<file path="config.mk">
export PLATFORM = asap7
export DESIGN_NAME = msg_scroller
export DESIGN_NICKNAME = d
export VERILOG_FILES = /design/src/rtl/msg_pkg.sv /design/src/rtl/scroll_tick_gen.sv /design/src/rtl/msg_scroller.sv
export SDC_FILE = /design/constraint.sdc
export NUM_CORES = 1
export LEC_CHECK = 0
export ABC_CLOCK_PERIOD_IN_PS = 385
export BUFFER_PORTS_ARGS = -buffer_cell BUFx2_ASAP7_75t_R
export CAP_MARGIN = 20
export CORE_MARGIN = 0.75
export CORE_UTILIZATION = 54
export CORNER = TC
export CTS_BUF_LIST = BUFx4_ASAP7_75t_R BUFx8_ASAP7_75t_R
export DETAILED_ROUTE_END_ITERATION = 10
export GPL_TIMING_DRIVEN = 0
export PLACE_DENSITY = 0.79
export SYNTH_ARGS = -nofsm -noshare
export SYNTH_HDL_FRONTEND = slang
export SYNTH_SLANG_ARGS = --single-unit
</file>
<file path="constraint.sdc">
# times in ps, capacitances in fF
create_clock -name clk -period 385 [get_ports clk]
set_clock_uncertainty 5 [all_clocks]
set_input_delay 77 -clock clk [delete_from_list [all_inputs] [get_ports clk]]
set_output_delay 77 -clock clk [all_outputs]
set_load 2 [all_outputs]
</file>
<file path="src/rtl/msg_pkg.sv">
// Character codes, message ROM and shared types for the seven-segment message scroller.
package msg_pkg;

    localparam logic [7:0] CH_A     = 8'h0A;
    localparam logic [7:0] CH_C     = 8'h0C;
    localparam logic [7:0] CH_D     = 8'h0D;
    localparam logic [7:0] CH_E     = 8'h1E;
    localparam logic [7:0] CH_I     = 8'hA0;
    localparam logic [7:0] CH_DASH  = 8'hA1;
    localparam logic [7:0] CH_P     = 8'hA2;
    localparam logic [7:0] CH_R     = 8'hA3;
    localparam logic [7:0] CH_U     = 8'hA4;
    localparam logic [7:0] CH_N     = 8'hA5;
    localparam logic [7:0] CH_T     = 8'hA6;
    localparam logic [7:0] CH_X     = 8'hA7;
    localparam logic [7:0] CH_O     = 8'hA8;
    localparam logic [7:0] CH_BLANK = 8'hA9;

    localparam logic [31:0] BLANK4 = {4{CH_BLANK}};

    localparam int unsigned IDX_W = 4;

    // Message lengths packed 4 bits per entry, message 0 in the low nibble.
    localparam logic [15:0] MSG_LEN_TBL = {4'd10, 4'd4, 4'd4, 4'd5};

    typedef enum logic {
        StIdle,
        StScroll
    } scroll_state_e;

    function automatic logic [IDX_W-1:0] msg_len(input logic [1:0] msg);
        return MSG_LEN_TBL[{msg, 2'b00} +: 4];
    endfunction

    function automatic logic [7:0] rom_char(input logic [1:0] msg, input logic [IDX_W-1:0] idx);
        logic [7:0] c;
        c = CH_BLANK;
        case (msg)
            2'd0: begin
                case (idx)
                    4'd0:    c = CH_P;
                    4'd1:    c = CH_R;
                    4'd2:    c = CH_I;
                    4'd3:    c = CH_N;
                    4'd4:    c = CH_T;
                    default: c = CH_BLANK;
                endcase
            end
            2'd1: begin
                case (idx)
                    4'd0:    c = CH_T;
                    4'd1:    c = CH_U;
                    4'd2:    c = CH_R;
                    4'd3:    c = CH_N;
                    default: c = CH_BLANK;
                endcase
            end
            2'd2: begin
                case (idx)
                    4'd0:    c = CH_D;
                    4'd1:    c = CH_A;
                    4'd2:    c = CH_T;
                    4'd3:    c = CH_O;
                    default: c = CH_BLANK;
                endcase
            end
            default: begin
                if (idx <= 4'd9) begin
                    c = {4'h0, idx};
                end
            end
        endcase
        return c;
    endfunction

endpackage

</file>
<file path="src/rtl/scroll_tick_gen.sv">
// Scroll-step prescaler: one tick every TICK_DIV enabled cycles, synchronous clear.
module scroll_tick_gen #(
    parameter int unsigned TICK_DIV = 25000000,
    parameter int unsigned CNT_W    = 25
) (
    input  logic clk,
    input  logic reset,
    input  logic i_clear,
    input  logic i_enable,
    output logic o_tick
);

    localparam logic [CNT_W-1:0] CNT_MAX = CNT_W'(TICK_DIV - 1);

    logic [CNT_W-1:0] r_cnt;
    logic             w_wrap;
    logic             w_run;

    assign w_wrap = (r_cnt == CNT_MAX);
    // Clear takes priority so a stop in the tick cycle never produces a step.
    assign w_run  = i_enable && !i_clear;
    assign o_tick = w_run && w_wrap;

    always_ff @(posedge clk or posedge reset) begin
        if (reset) begin
            r_cnt <= '0;
        end else if (i_clear) begin
            r_cnt <= '0;
        end else if (i_enable) begin
            r_cnt <= w_wrap ? '0 : r_cnt + 1'b1;
        end
    end

endmodule

</file>
<file path="src/rtl/msg_scroller.sv">
// Scrolls one of four ROM messages right-to-left across a 4-digit display word.
module msg_scroller
    import msg_pkg::*;
#(
    parameter int unsigned TICK_DIV = 25000000,
    parameter int unsigned CNT_W    = 25
) (
    input  logic        clk,
    input  logic        reset,
    input  logic        i_start,
    input  logic [1:0]  i_msg_sel,
    input  logic        i_stop,
    input  logic        i_pause,
    input  logic        i_loop,
    output logic [31:0] o_x,
    output logic        o_busy,
    output logic        o_done
);

    scroll_state_e    r_state, w_state_nxt;
    logic [1:0]       r_msg, w_msg_nxt;
    logic [IDX_W-1:0] r_idx, w_idx_nxt;
    logic [31:0]      r_x, w_x_nxt;
    logic             r_done, w_done_nxt;

    logic             w_tick;
    logic             w_clear;
    logic             w_enable;
    logic [IDX_W-1:0] w_len;
    logic             w_last_step;
    logic [7:0]       w_char;

    assign w_clear  = (r_state != StScroll) || i_stop;
    assign w_enable = (r_state == StScroll) && !i_pause;

    scroll_tick_gen #(
        .TICK_DIV (TICK_DIV),
        .CNT_W    (CNT_W)
    ) u_tick_gen (
        .clk      (clk),
        .reset    (reset),
        .i_clear  (w_clear),
        .i_enable (w_enable),
        .o_tick   (w_tick)
    );

    // Each pass shifts in L characters then four blanks to clear the display.
    assign w_len       = msg_len(r_msg);
    assign w_last_step = (r_idx == w_len + 4'd3);
    assign w_char      = (r_idx < w_len) ? rom_char(r_msg, r_idx) : CH_BLANK;

    always_comb begin
        w_state_nxt = r_state;
        w_msg_nxt   = r_msg;
        w_idx_nxt   = r_idx;
        w_x_nxt     = r_x;
        w_done_nxt  = 1'b0;

        unique case (r_state)
            StIdle: begin
                if (i_start && !i_stop) begin
                    w_msg_nxt   = i_msg_sel;
                    w_idx_nxt   = '0;
                    w_x_nxt     = BLANK4;
                    w_state_nxt = StScroll;
                end
            end
            StScroll: begin
                if (i_stop) begin
                    w_x_nxt     = BLANK4;
                    w_state_nxt = StIdle;
                end else if (r_done) begin
                    // Stay busy through the done cycle, then release.
                    w_state_nxt = StIdle;
                end else if (w_tick) begin
                    w_x_nxt = {r_x[23:0], w_char};
                    if (w_last_step) begin
                        w_idx_nxt  = '0;
                        w_done_nxt = !i_loop;
                    end else begin
                        w_idx_nxt = r_idx + 1'b1;
                    end
                end
            end
            default: begin
                w_state_nxt = StIdle;
            end
        endcase
    end

    always_ff @(posedge clk or posedge reset) begin
        if (reset) begin
            r_state <= StIdle;
            r_msg   <= '0;
            r_idx   <= '0;
            r_x     <= BLANK4;
            r_done  <= 1'b0;
        end else begin
            r_state <= w_state_nxt;
            r_msg   <= w_msg_nxt;
            r_idx   <= w_idx_nxt;
            r_x     <= w_x_nxt;
            r_done  <= w_done_nxt;
        end
    end

    assign o_x    = r_x;
    assign o_busy = (r_state == StScroll);
    assign o_done = r_done;

endmodule

</file>
==> qor.yml, run 1 <==
detailed_routing:
  vias: 3322
  final_antenna_net_count: 0
  drt-initial-drc-count: 110
  routed_via_density: 6.711
  wl_per_cell_um: 1.636
  drt_wl_total_um: 810
  drc: 0
  detail_route.first_pass.iterations: 4
grt:
  grt_max_degree: 29
  grt_usage_pct: 9.151
  grt_pass1_wl_mm: 1.353
  grt_overflow: 0
  grt_pass1_vias: 2932
setup_path:
  crit_buf_inv: 1
  crit_type: "flop to flop"
  slowest_delay_ps: 67
  r2r_setup_slack_ps: 13
  crit_slowest_cell: "DFFASRHQNx1"
  start_kind: "flop"
  crit_required_ps: 423
  crit_chain: "OR4x1, OR5x1, OR5x1, BUFx3, OR4x1, XOR2x2, AND2x2"
  critPathMaxFanout: 10
  cp_top_family: "simple AND/OR/NAND/NOR gates"
  worstRegToRegCells: 7
  endpoint_kind: "flop"
  setup.worst_path.end: "u_tick_gen.r_cnt[18]"
  critPathLaunch: "u_tick_gen.r_cnt[3]"
  timing.rr.end: "u_tick_gen.r_cnt[18]"
  cp.arrival_ps: 411
  crit_cells: 7
  r2r-start: "u_tick_gen.r_cnt[3]"
floorplan:
  dieArea_um2: 112.7
  start_util_pct: 55.50
  ioPinCount: 42
  die_x_um: 10.61
  rows: 33
  coreArea_um2: 80.83
  fp.dieH_um: 10.61
pwr:
  power.share.switching_pct: 36.82
  seqPwrFrac_pct: 44.2
  power_density_nw_per_um2: 4591
  combPwrFrac_pct: 21.8
  p_leak_nw: 40.53
  vdd_drop_max_v: 0.001694
  intPower_mw: 0.1546
  p_total_mw: 0.2448
  p_switching_mw: 0.09012
  p_clk_share_pct: 34.0
cts:
  clockBufferDepth: 2
  h-tree-depth: 2
  cts_tree: "built"
  clk_pin_slew_ps: 31
  clock_latency_ps: 60
  cts.sinks: 53
  cts_made_buffers: 5
  clockRootBuffer: "BUFx4"
layout:
  final_cell_area_um2: 53.32
  fill_cells: 445
  nets: 436
  layout_commonest_cell: "BUFx2"
  layout_common_cells: "59 x BUFx2, 53 x DFFASRHQNx1, 53 x TIEHIx1"
  area_growth_syn_to_layout_pct: 18.85
  drive_above_1_share_pct: 29.84
  antennaDiodeCount: 0
synthesis:
  synth_area_per_cell_um2: 0.1389
  synth_cell_types: 31
  netlist_area_um2: 44.86
  seq_area_frac_synth_pct: 44.78
  yosys.area.top_type: "DFFASRHQNx1"
  synth_top_area_share_pct: 44.78
  synth_warnings: 1
  synth_area_leaders: "DFFASRHQNx1 45%, BUFx2 4.2%, INVx1 4.0%"
  netlist_instances: 323
  synth-seq-cells: 53
place:
  dpl.hpwl_um: 610
  dpl_cell_area_um2: 52.11
  place.gp.congestion: 0.5784
  pre_cts_slack_ps: -9.304
  portBuffers: 33
job:
  cap_violations: 0
timing:
  slew_viol_final: 0
  worst_pin_slew_ps: 140.8
  period_minus_slack_ps: 372.5
  timing.final.ws_setup_ps: 12.54
  setup_viol: 0
  setup_tns_ps: 0
  hold_viol: 0
  rsz0062_at_grt: "false"
  holdWs_ps: 17.98
  post-route-period-util_pct: 96.74
  slew_headroom_pct: 55.99
  fmax_mhz: 2685
worst_hold_path:
  hp-class: "primary input to flop"
status:
  status: "finished clean"
## flip-flops by register name, summed over array words and instances (netlist names)
| signal | flops |
|---|---|
| r_idx | 4 |
| o_x | 20 |
| u_tick_gen.r_cnt | 25 |
| o_busy | 1 |
| r_msg | 2 |
| o_done | 1 |
## power groups by stage
stage	Sequential (mW)	Clock, mW	Combinational [mW]
2_1_floorplan	0.112	0	0.0441
3_5_place_dp	0.112	0	0.0526
3_3_place_gp	0.112	0	0.0511
6_report	0.108	0.0831	0.0535
5_1_grt	0.108	0.0883	0.0564
4_1_cts	0.108	0.0842	0.0531
## cells by family (layout without fill, tap and decap cells)
family | Yosys count | after routing | share of synthesized area [%]
other | 2 | 61 | 0.1950
buffers and inverters | 69 | 116 | 8.612
xor gates and xnor gates | 9 | 9 | 3.217
AOI/OAI and AO/OA | 71 | 71 | 18.23
DFF | 53 | 53 | 44.78
and+or+nand+nor | 118 | 118 | 24.67
adders and majority gates | 1 | 1 | 0.2925
## synthesized netlist by cell type
master       number
OA211x2           2
XNOR2x2           4
NOR3x1            2
NAND2x1          14
OR5x1            11
AOI21x1           8
AO32x1            7
AO221x1           1
AND3x1           17
AOI211x1          2
MAJx2             1
OAI21x1           8
TIELOx1           1
BUFx3             2
TIEHIx1           1
AO21x1           18
OAI22x1           1
AOI22x1           9
XOR2x2            5
OA21x2            8
DFFASRHQNx1      53
BUFx2            26
OR3x1            16
AND4x1            2
AND2x2           20
NOR2x1            8
AND5x1            1
OR4x1            15
INVx1            41
AO22x1            7
OR2x2            12
## stage by stage
step,util (%),instances
after detailed placement,64.47,482
after global routing,65.96,495
final,65.96,495
after CTS,65.85,494
after global placement,64.05,481
after floorplan,-,382
## cell type report
| class | count | area [um2] | share of cell area, % |
|---|---|---|---|
| Multi-Input combinational cell | 199 | 20.82 | 39.05 |
| Sequential cell | 53 | 20.09 | 37.68 |
| Timing Repair Buffer | 39 | 3.164 | 5.934 |
| Tie cell | 61 | 2.668 | 5.004 |
| Buffer | 28 | 2.070 | 3.883 |
| Tap cell | 66 | 1.925 | 3.610 |
| Inverter | 41 | 1.808 | 3.391 |
| Clock buffer | 5 | 0.5103 | 0.9571 |
| Clock inverter | 3 | 0.2624 | 0.4922 |
## routing by layer
layer / vias up / GRT usage (%) / routed length [um]
M6: 0 / 0 / 0
M4: 35 / 2.252 / 76
M1: 1260 / - / -
M5: 0 / 2.722 / 26
M3: 203 / 17.93 / 399
M7: - / 0 / 0
M2: 1824 / 22.06 / 308
## worst min path at each step
stage	from	cells past startpoint	end	slack (ps)
final	i_loop	2	o_done	18
after global routing	i_loop	2	o_done	17
after CTS	i_loop	2	o_done	18
after detailed placement	o_x[29]	1	o_x[29]	53
after global placement	o_x[27]	1	o_x[27]	52
after floorplan	o_x[24]	1	o_x[24]	50
## what timing repair did
item                       in CTS  in global routing
hold buffers                    0                  0
setup endpoints to repair       5                  3
setup buffers                   4                  1
gates resized for setup         0                  0
pin swaps                       1                  2
Power figures use the tool's default switching activity.
==> run 2: changes to the inputs <==
--- a/config.mk
+++ b/config.mk
@@ -9,12 +9,12 @@
 export BUFFER_PORTS_ARGS = -buffer_cell BUFx2_ASAP7_75t_R
 export CAP_MARGIN = 20
 export CORE_MARGIN = 0.75
-export CORE_UTILIZATION = 54
+export CORE_UTILIZATION = 53
 export CORNER = TC
-export CTS_BUF_LIST = BUFx4_ASAP7_75t_R BUFx8_ASAP7_75t_R
+export CTS_CLUSTER_SIZE = 40
 export DETAILED_ROUTE_END_ITERATION = 10
 export GPL_TIMING_DRIVEN = 0
-export PLACE_DENSITY = 0.79
+export PLACE_DENSITY = 0.78
 export SYNTH_ARGS = -nofsm -noshare
 export SYNTH_HDL_FRONTEND = slang
 export SYNTH_SLANG_ARGS = --single-unit
==> qor.yml, run 2 (synthesized netlist as in run 1, its figures left out) <==
detailed_routing:
  wl_m2_um: 299  # -2.9%
  vias: 3290  # -0.96%
  drt-initial-drc-count: 99  # -10%
  final_antenna_net_count: 0  # unchanged
  drt_wl_total_um: 817  # +0.86%
  route.m4.wl_um: 79  # +3.9%
  drc: 0  # unchanged
  wl_m3_um: 410  # +2.8%
  detail_route.first_pass.iterations: 4  # unchanged
  wl_per_cell_um: 1.647  # +0.66%
  routed_via_density: 6.633  # -1.2%
timing:
  slew_viol_final: 0  # unchanged
  hold_viol: 0  # unchanged
  rsz0062_at_grt: "false"
  post-route-period-util_pct: 98.34  # +1.6 points
  setup_viol: 0  # unchanged
  period_minus_slack_ps: 378.6  # +6.156 ps
  fmax_mhz: 2641  # -1.6%
  slew_headroom_pct: 74.30  # +18 points
  timing.final.ws_setup_ps: 6.388  # -6.156 ps
  worst_pin_slew_ps: 82.22  # -58.61 ps
worst_hold_path:
  hold_depth: 2  # unchanged
  min_to: "o_done"
  hp-class: "primary input to flop"
  min_from: "i_loop"
grt:
  grt_pass1_vias: 3009  # +2.6%
  grt_usage_pct: 9.197  # +0.046 points
  grt_pass1_wl_mm: 1.361  # +0.59%
  grt_max_degree: 24  # -17%
  grt_overflow: 0  # unchanged
layout:
  layout_common_cells: "64 x BUFx2, 53 x DFFASRHQNx1, 53 x TIEHIx1"
  nets: 437  # +0.23%
  largest_register: "u_tick_gen.r_cnt"
  drive_above_1_share_pct: 30.00  # +0.16 points
  final_cell_area_um2: 53.52  # +0.38%
  antennaDiodeCount: 0  # unchanged
  layout_commonest_cell: "BUFx2"
  largest_reg_flops: 25  # unchanged
  area_growth_syn_to_layout_pct: 19.30
pwr:
  p_leak_nw: 40.84  # +0.76%
  power_density_nw_per_um2: 4501  # -2.0%
  vdd_drop_max_v: 0.001588  # -6.3%
cts:
  cts_made_buffers: 5  # unchanged
  clk_pin_slew_ps: 49  # +17 ps
  clockBufferDepth: 2  # unchanged
  clockRootBuffer: "BUFx2"
  h-tree-depth: 2  # unchanged
  cts_hold_buf: 0  # unchanged
  cts_tree: "built"
  cts.sinks: 53  # unchanged
  post_cts_resized: 0  # unchanged
  clock_latency_ps: 60  # about the same
floorplan:
  coreArea_um2: 81.79  # +1.2%
  rows: 33  # unchanged
  dieArea_um2: 114.5  # +1.6%
  die_x_um: 10.70  # +0.81%
  ioPinCount: 42  # unchanged
  fp.dieH_um: 10.70  # +0.81%
  start_util_pct: 54.85  # -0.65 points
setup_path:
  endpoint_kind: "flop"
  r2r_setup_slack_ps: 6  # -6 ps
  cp.arrival_ps: 417  # +6 ps
  critPathMaxFanout: 10  # unchanged
  start_kind: "flop"
  r2r-start: "u_tick_gen.r_cnt[3]"
  timing.rr.end: "u_tick_gen.r_cnt[18]"
  crit_type: "flop to flop"
  worstRegToRegCells: 7  # unchanged
  crit_required_ps: 424  # about the same
place:
  dpl.hpwl_um: 614.6  # +0.75%
  place.gp.congestion: 0.5793  # +0.16%
  pre_cts_slack_ps: -8.594  # +0.7094 ps
  dpl_cell_area_um2: 52.37  # +0.50%
  portBuffers: 33  # unchanged
status:
  status: "finished clean"
job:
  cap_violations: 0  # unchanged
-- run 2: changes by cell type in the layout (fill, tap and decap cells not counted), sizes merged --
cell and change:
INV -1, BUF +2
-- run 2: repair_timing --
action	in CTS	in global routing
setup buffers	5	0
endpoints found under the setup margin	6	3
pin swaps	1	1
-- run 2: cell type report --
| type | count | area, um2 |
|---|---|---|
| tie cells | 61 | 2.668 |
| flip-flops and latches | 53 | 20.09 |
| clock buffers | 6 | 0.5686 |
| clock inverters | 2 | 0.1458 |
| well taps | 66 | 1.925 |
| inverters | 41 | 1.808 |
| fillers | 452 | 28.27 |
| repair buffers | 40 | 3.426 |
| multi-input cells | 199 | 20.82 |
| plain buffers | 28 | 2.070 |
-- run 2: worst max-delay path by stage --
stage                                       to  depth (start not counted)  slack (ps)           startpoint
after detailed placement  u_tick_gen.r_cnt[18]                          7          -9  u_tick_gen.r_cnt[0]
final                     u_tick_gen.r_cnt[18]                          7           6  u_tick_gen.r_cnt[3]
after CTS                 u_tick_gen.r_cnt[18]                          7           4  u_tick_gen.r_cnt[2]
after global routing      u_tick_gen.r_cnt[18]                          7           1  u_tick_gen.r_cnt[3]
after global placement    u_tick_gen.r_cnt[18]                          7          -7  u_tick_gen.r_cnt[0]
after floorplan           u_tick_gen.r_cnt[18]                          7          10  u_tick_gen.r_cnt[0]
-- run 2: critical path, stage by stage (launching register included) --
cell         delay [ps]
DFFASRHQNx1          72
OR4x1                47
OR5x1                55
OR5x1                57
BUFx3                31
OR4x1                40
XOR2x2               35
AND2x2               19
-- run 2: per-layer routing --
layer	up-vias	track usage (%)	share of wire, %
M1	1262	-	-
M2	1796	21.31	37
M3	200	18.71	50
M4	32	2.092	9.7
M5	0	2.855	3.3
M6	0	0	0
M7	-	0	0
-- run 2: stage by stage --
step	instances	setup TNS (ps)	util, %	hold slack [ps]	power [mW]
2_1_floorplan	382	0	-	50.28	0.1559
3_3_place_gp	481	-16.43	63.30	52.02	0.1632
3_5_place_dp	483	-23.80	64.03	52.39	0.1657
4_1_cts	496	0	65.44	12.11	0.2422
5_1_grt	496	0	65.44	11.18	0.2499
6_report	496	0	65.44	15.09	0.2409
-- run 2: where the power goes --
part | internal [mW] | switching [mW]
registers | 0.105 | 0.00229
logic | 0.0218 | 0.0324
clock network | 0.0265 | 0.0525
total | 0.154 | 0.0872
==> run 3: changes to the inputs <==
--- a/config.mk
+++ b/config.mk
@@ -11,6 +11,7 @@
 export CORE_MARGIN = 0.75
 export CORE_UTILIZATION = 53
 export CORNER = TC
+export CTS_BUF_LIST = BUFx16f_ASAP7_75t_R
 export CTS_CLUSTER_SIZE = 40
 export DETAILED_ROUTE_END_ITERATION = 10
 export GPL_TIMING_DRIVEN = 0
==> qor.yml, run 3 (synthesized netlist as in run 1, its figures left out) <==
layout:
  antennaDiodeCount: 0  # unchanged
  nets: 436  # -0.23%
  layout_common_cells: "59 x BUFx2, 53 x DFFASRHQNx1, 53 x TIEHIx1"
  largest_register: "u_tick_gen.r_cnt"
  largest_reg_flops: 25  # unchanged
  drive_above_1_share_pct: 29.84  # -0.16 points
  layout_commonest_cell: "BUFx2"
  area_growth_syn_to_layout_pct: 21.55
grt:
  grt_overflow: 0  # unchanged
  grt_pass1_vias: 3030  # +0.70%
  grt_pass1_wl_mm: 1.370  # +0.66%
  grt_max_degree: 24  # unchanged
  grt_usage_pct: 9.255  # +0.058 points
worst_hold_path:
  hp-class: "primary input to flop"
detailed_routing:
  drc: 0  # unchanged
  detail_route.first_pass.iterations: 3  # -1
  final_antenna_net_count: 0  # unchanged
  routed_via_density: 6.673  # +0.60%
  wl_per_cell_um: 1.655  # +0.45%
  drt_wl_total_um: 819  # +0.24%
  drt-initial-drc-count: 79  # -20%
  vias: 3303  # +0.40%
status:
  status: "finished clean"
floorplan:
  fp.dieH_um: 10.70  # unchanged
  ioPinCount: 42  # unchanged
  start_util_pct: 54.85  # unchanged
  rows: 33  # unchanged
  coreArea_um2: 81.79  # unchanged
  die_x_um: 10.70  # unchanged
  dieArea_um2: 114.5  # unchanged
setup_path:
  start_kind: "flop"
  cp.arrival_ps: 395  # -22 ps
  critPathMaxFanout: 10  # unchanged
  crit_required_ps: 403  # -20 ps
  endpoint_kind: "flop"
  crit_type: "flop to flop"
  r2r_setup_slack_ps: 9  # +2 ps
pwr:
  power.share.switching_pct: 30.25  # -6.0 points
  p_clk_share_pct: 48.4  # +16 points
  p_switching_mw: 0.09622  # +10%
  power_density_nw_per_um2: 5833  # +30%
  p_leak_nw: 42.59  # +4.3%
  intPower_mw: 0.2218  # +44%
  combPwrFrac_pct: 17.1  # -5.4 points
  vdd_drop_max_v: 0.002665  # +68%
  seqPwrFrac_pct: 34.5  # -10 points
timing:
  slew_headroom_pct: 74.19  # -0.11 points
  hold_viol: 0  # unchanged
  rsz0062_at_grt: "false"
  holdWs_ps: 42.09  # +27.00 ps
  setup_viol: 0  # unchanged
  setup_tns_ps: 0  # unchanged
  slew_viol_final: 0  # unchanged
  period_minus_slack_ps: 376.2  # -2.372 ps
  fmax_mhz: 2658  # +0.63%
  post-route-period-util_pct: 97.72  # -0.62 points
  worst_pin_slew_ps: 82.58  # +0.3517 ps
cts:
  cts_tree: "built"
  h-tree-depth: 2  # unchanged
  cts.sinks: 53  # unchanged
  clk_pin_slew_ps: 12  # -37 ps
  clockRootBuffer: "BUFx16f"
  post_cts_resized: 0  # unchanged
  clock_latency_ps: 41  # -18 ps
  cts_made_buffers: 5  # unchanged
  cts_hold_buf: 0  # unchanged
  clockBufferDepth: 2  # unchanged
place:
  dpl.hpwl_um: 614.6  # unchanged
  portBuffers: 33  # unchanged
  place.gp.congestion: 0.5793  # unchanged
job:
  cap_violations: 0  # unchanged
## run 3: changes by cell type in the layout (fill, tap and decap cells not counted), sizes merged
cell	previous run	this run
INV	43	44
BUF	74	72
## run 3: final timing paths
path                                   endpoint  cells after the start                start
min                                      o_done                      2               i_loop
max                        u_tick_gen.r_cnt[18]                      7  u_tick_gen.r_cnt[2]
min in group asynchronous  u_tick_gen.r_cnt[10]                      2                reset
max reg2reg                u_tick_gen.r_cnt[18]                      7  u_tick_gen.r_cnt[2]
max in group asynchronous                o_x[7]                      3                reset
min reg2reg                             o_x[27]                      1              o_x[27]
## run 3: layer usage
layer / vias up / wire length [um] / GRT usage (%)
M1: 1260 / - / -
M2: 1820 / 292 / 21.45
M3: 193 / 424 / 19.09
M4: 30 / 75 / 1.876
M5: 0 / 27 / 2.742
M6: 0 / 0 / 0
M7: - / 0 / 0
## run 3: layout make-up
| class | instances | area (um2) |
|---|---|---|
| buffer | 28 | 2.070 |
| timing repair buffer | 39 | 3.339 |
| inverter | 41 | 1.808 |
| clock inverter | 3 | 0.2041 |
| tie | 61 | 2.668 |
| tap | 66 | 1.925 |
| multi-input combinational | 199 | 20.82 |
| sequential | 53 | 20.09 |
| fill | 441 | 27.26 |
| clock buffer | 5 | 1.604 |
## run 3: timing repair
action / CTS / global route
setup endpoints to repair: 3 / 4
setup buffers: 2 / 2
pin swaps: 1 / 1
## run 3: metrics by stage
step	power [mW]	instance area (um2)	worst slack [ps]	instances	utilization (%)
global route	0.3282	54.53	0.7527	495	66.67
CTS	0.3195	54.35	1.664	493	66.45
finish	0.3181	54.53	8.760	495	66.67
detailed placement	0.1657	52.37	-8.594	483	64.03
floorplan	0.1559	47.44	10.28	382	-
global placement	0.1632	51.77	-7.135	481	63.30
## run 3: power by group through the flow
stage	logic, mW	clock network (mW)	registers, mW
after floorplan	0.0441	0	0.112
after global placement	0.0512	0	0.112
after detailed placement	0.0536	0	0.112
after CTS	0.0541	0.156	0.110
after global routing	0.0577	0.161	0.110
final	0.0543	0.154	0.110
## run 3: critical path: stages (launching register included)
cell and delay (ps):
DFFASRHQNx1 66, OR4x1 48, OR5x1 56, OR5x1 57, BUFx3 31, OR4x1 40
XOR2x2 35, AND2x2 19
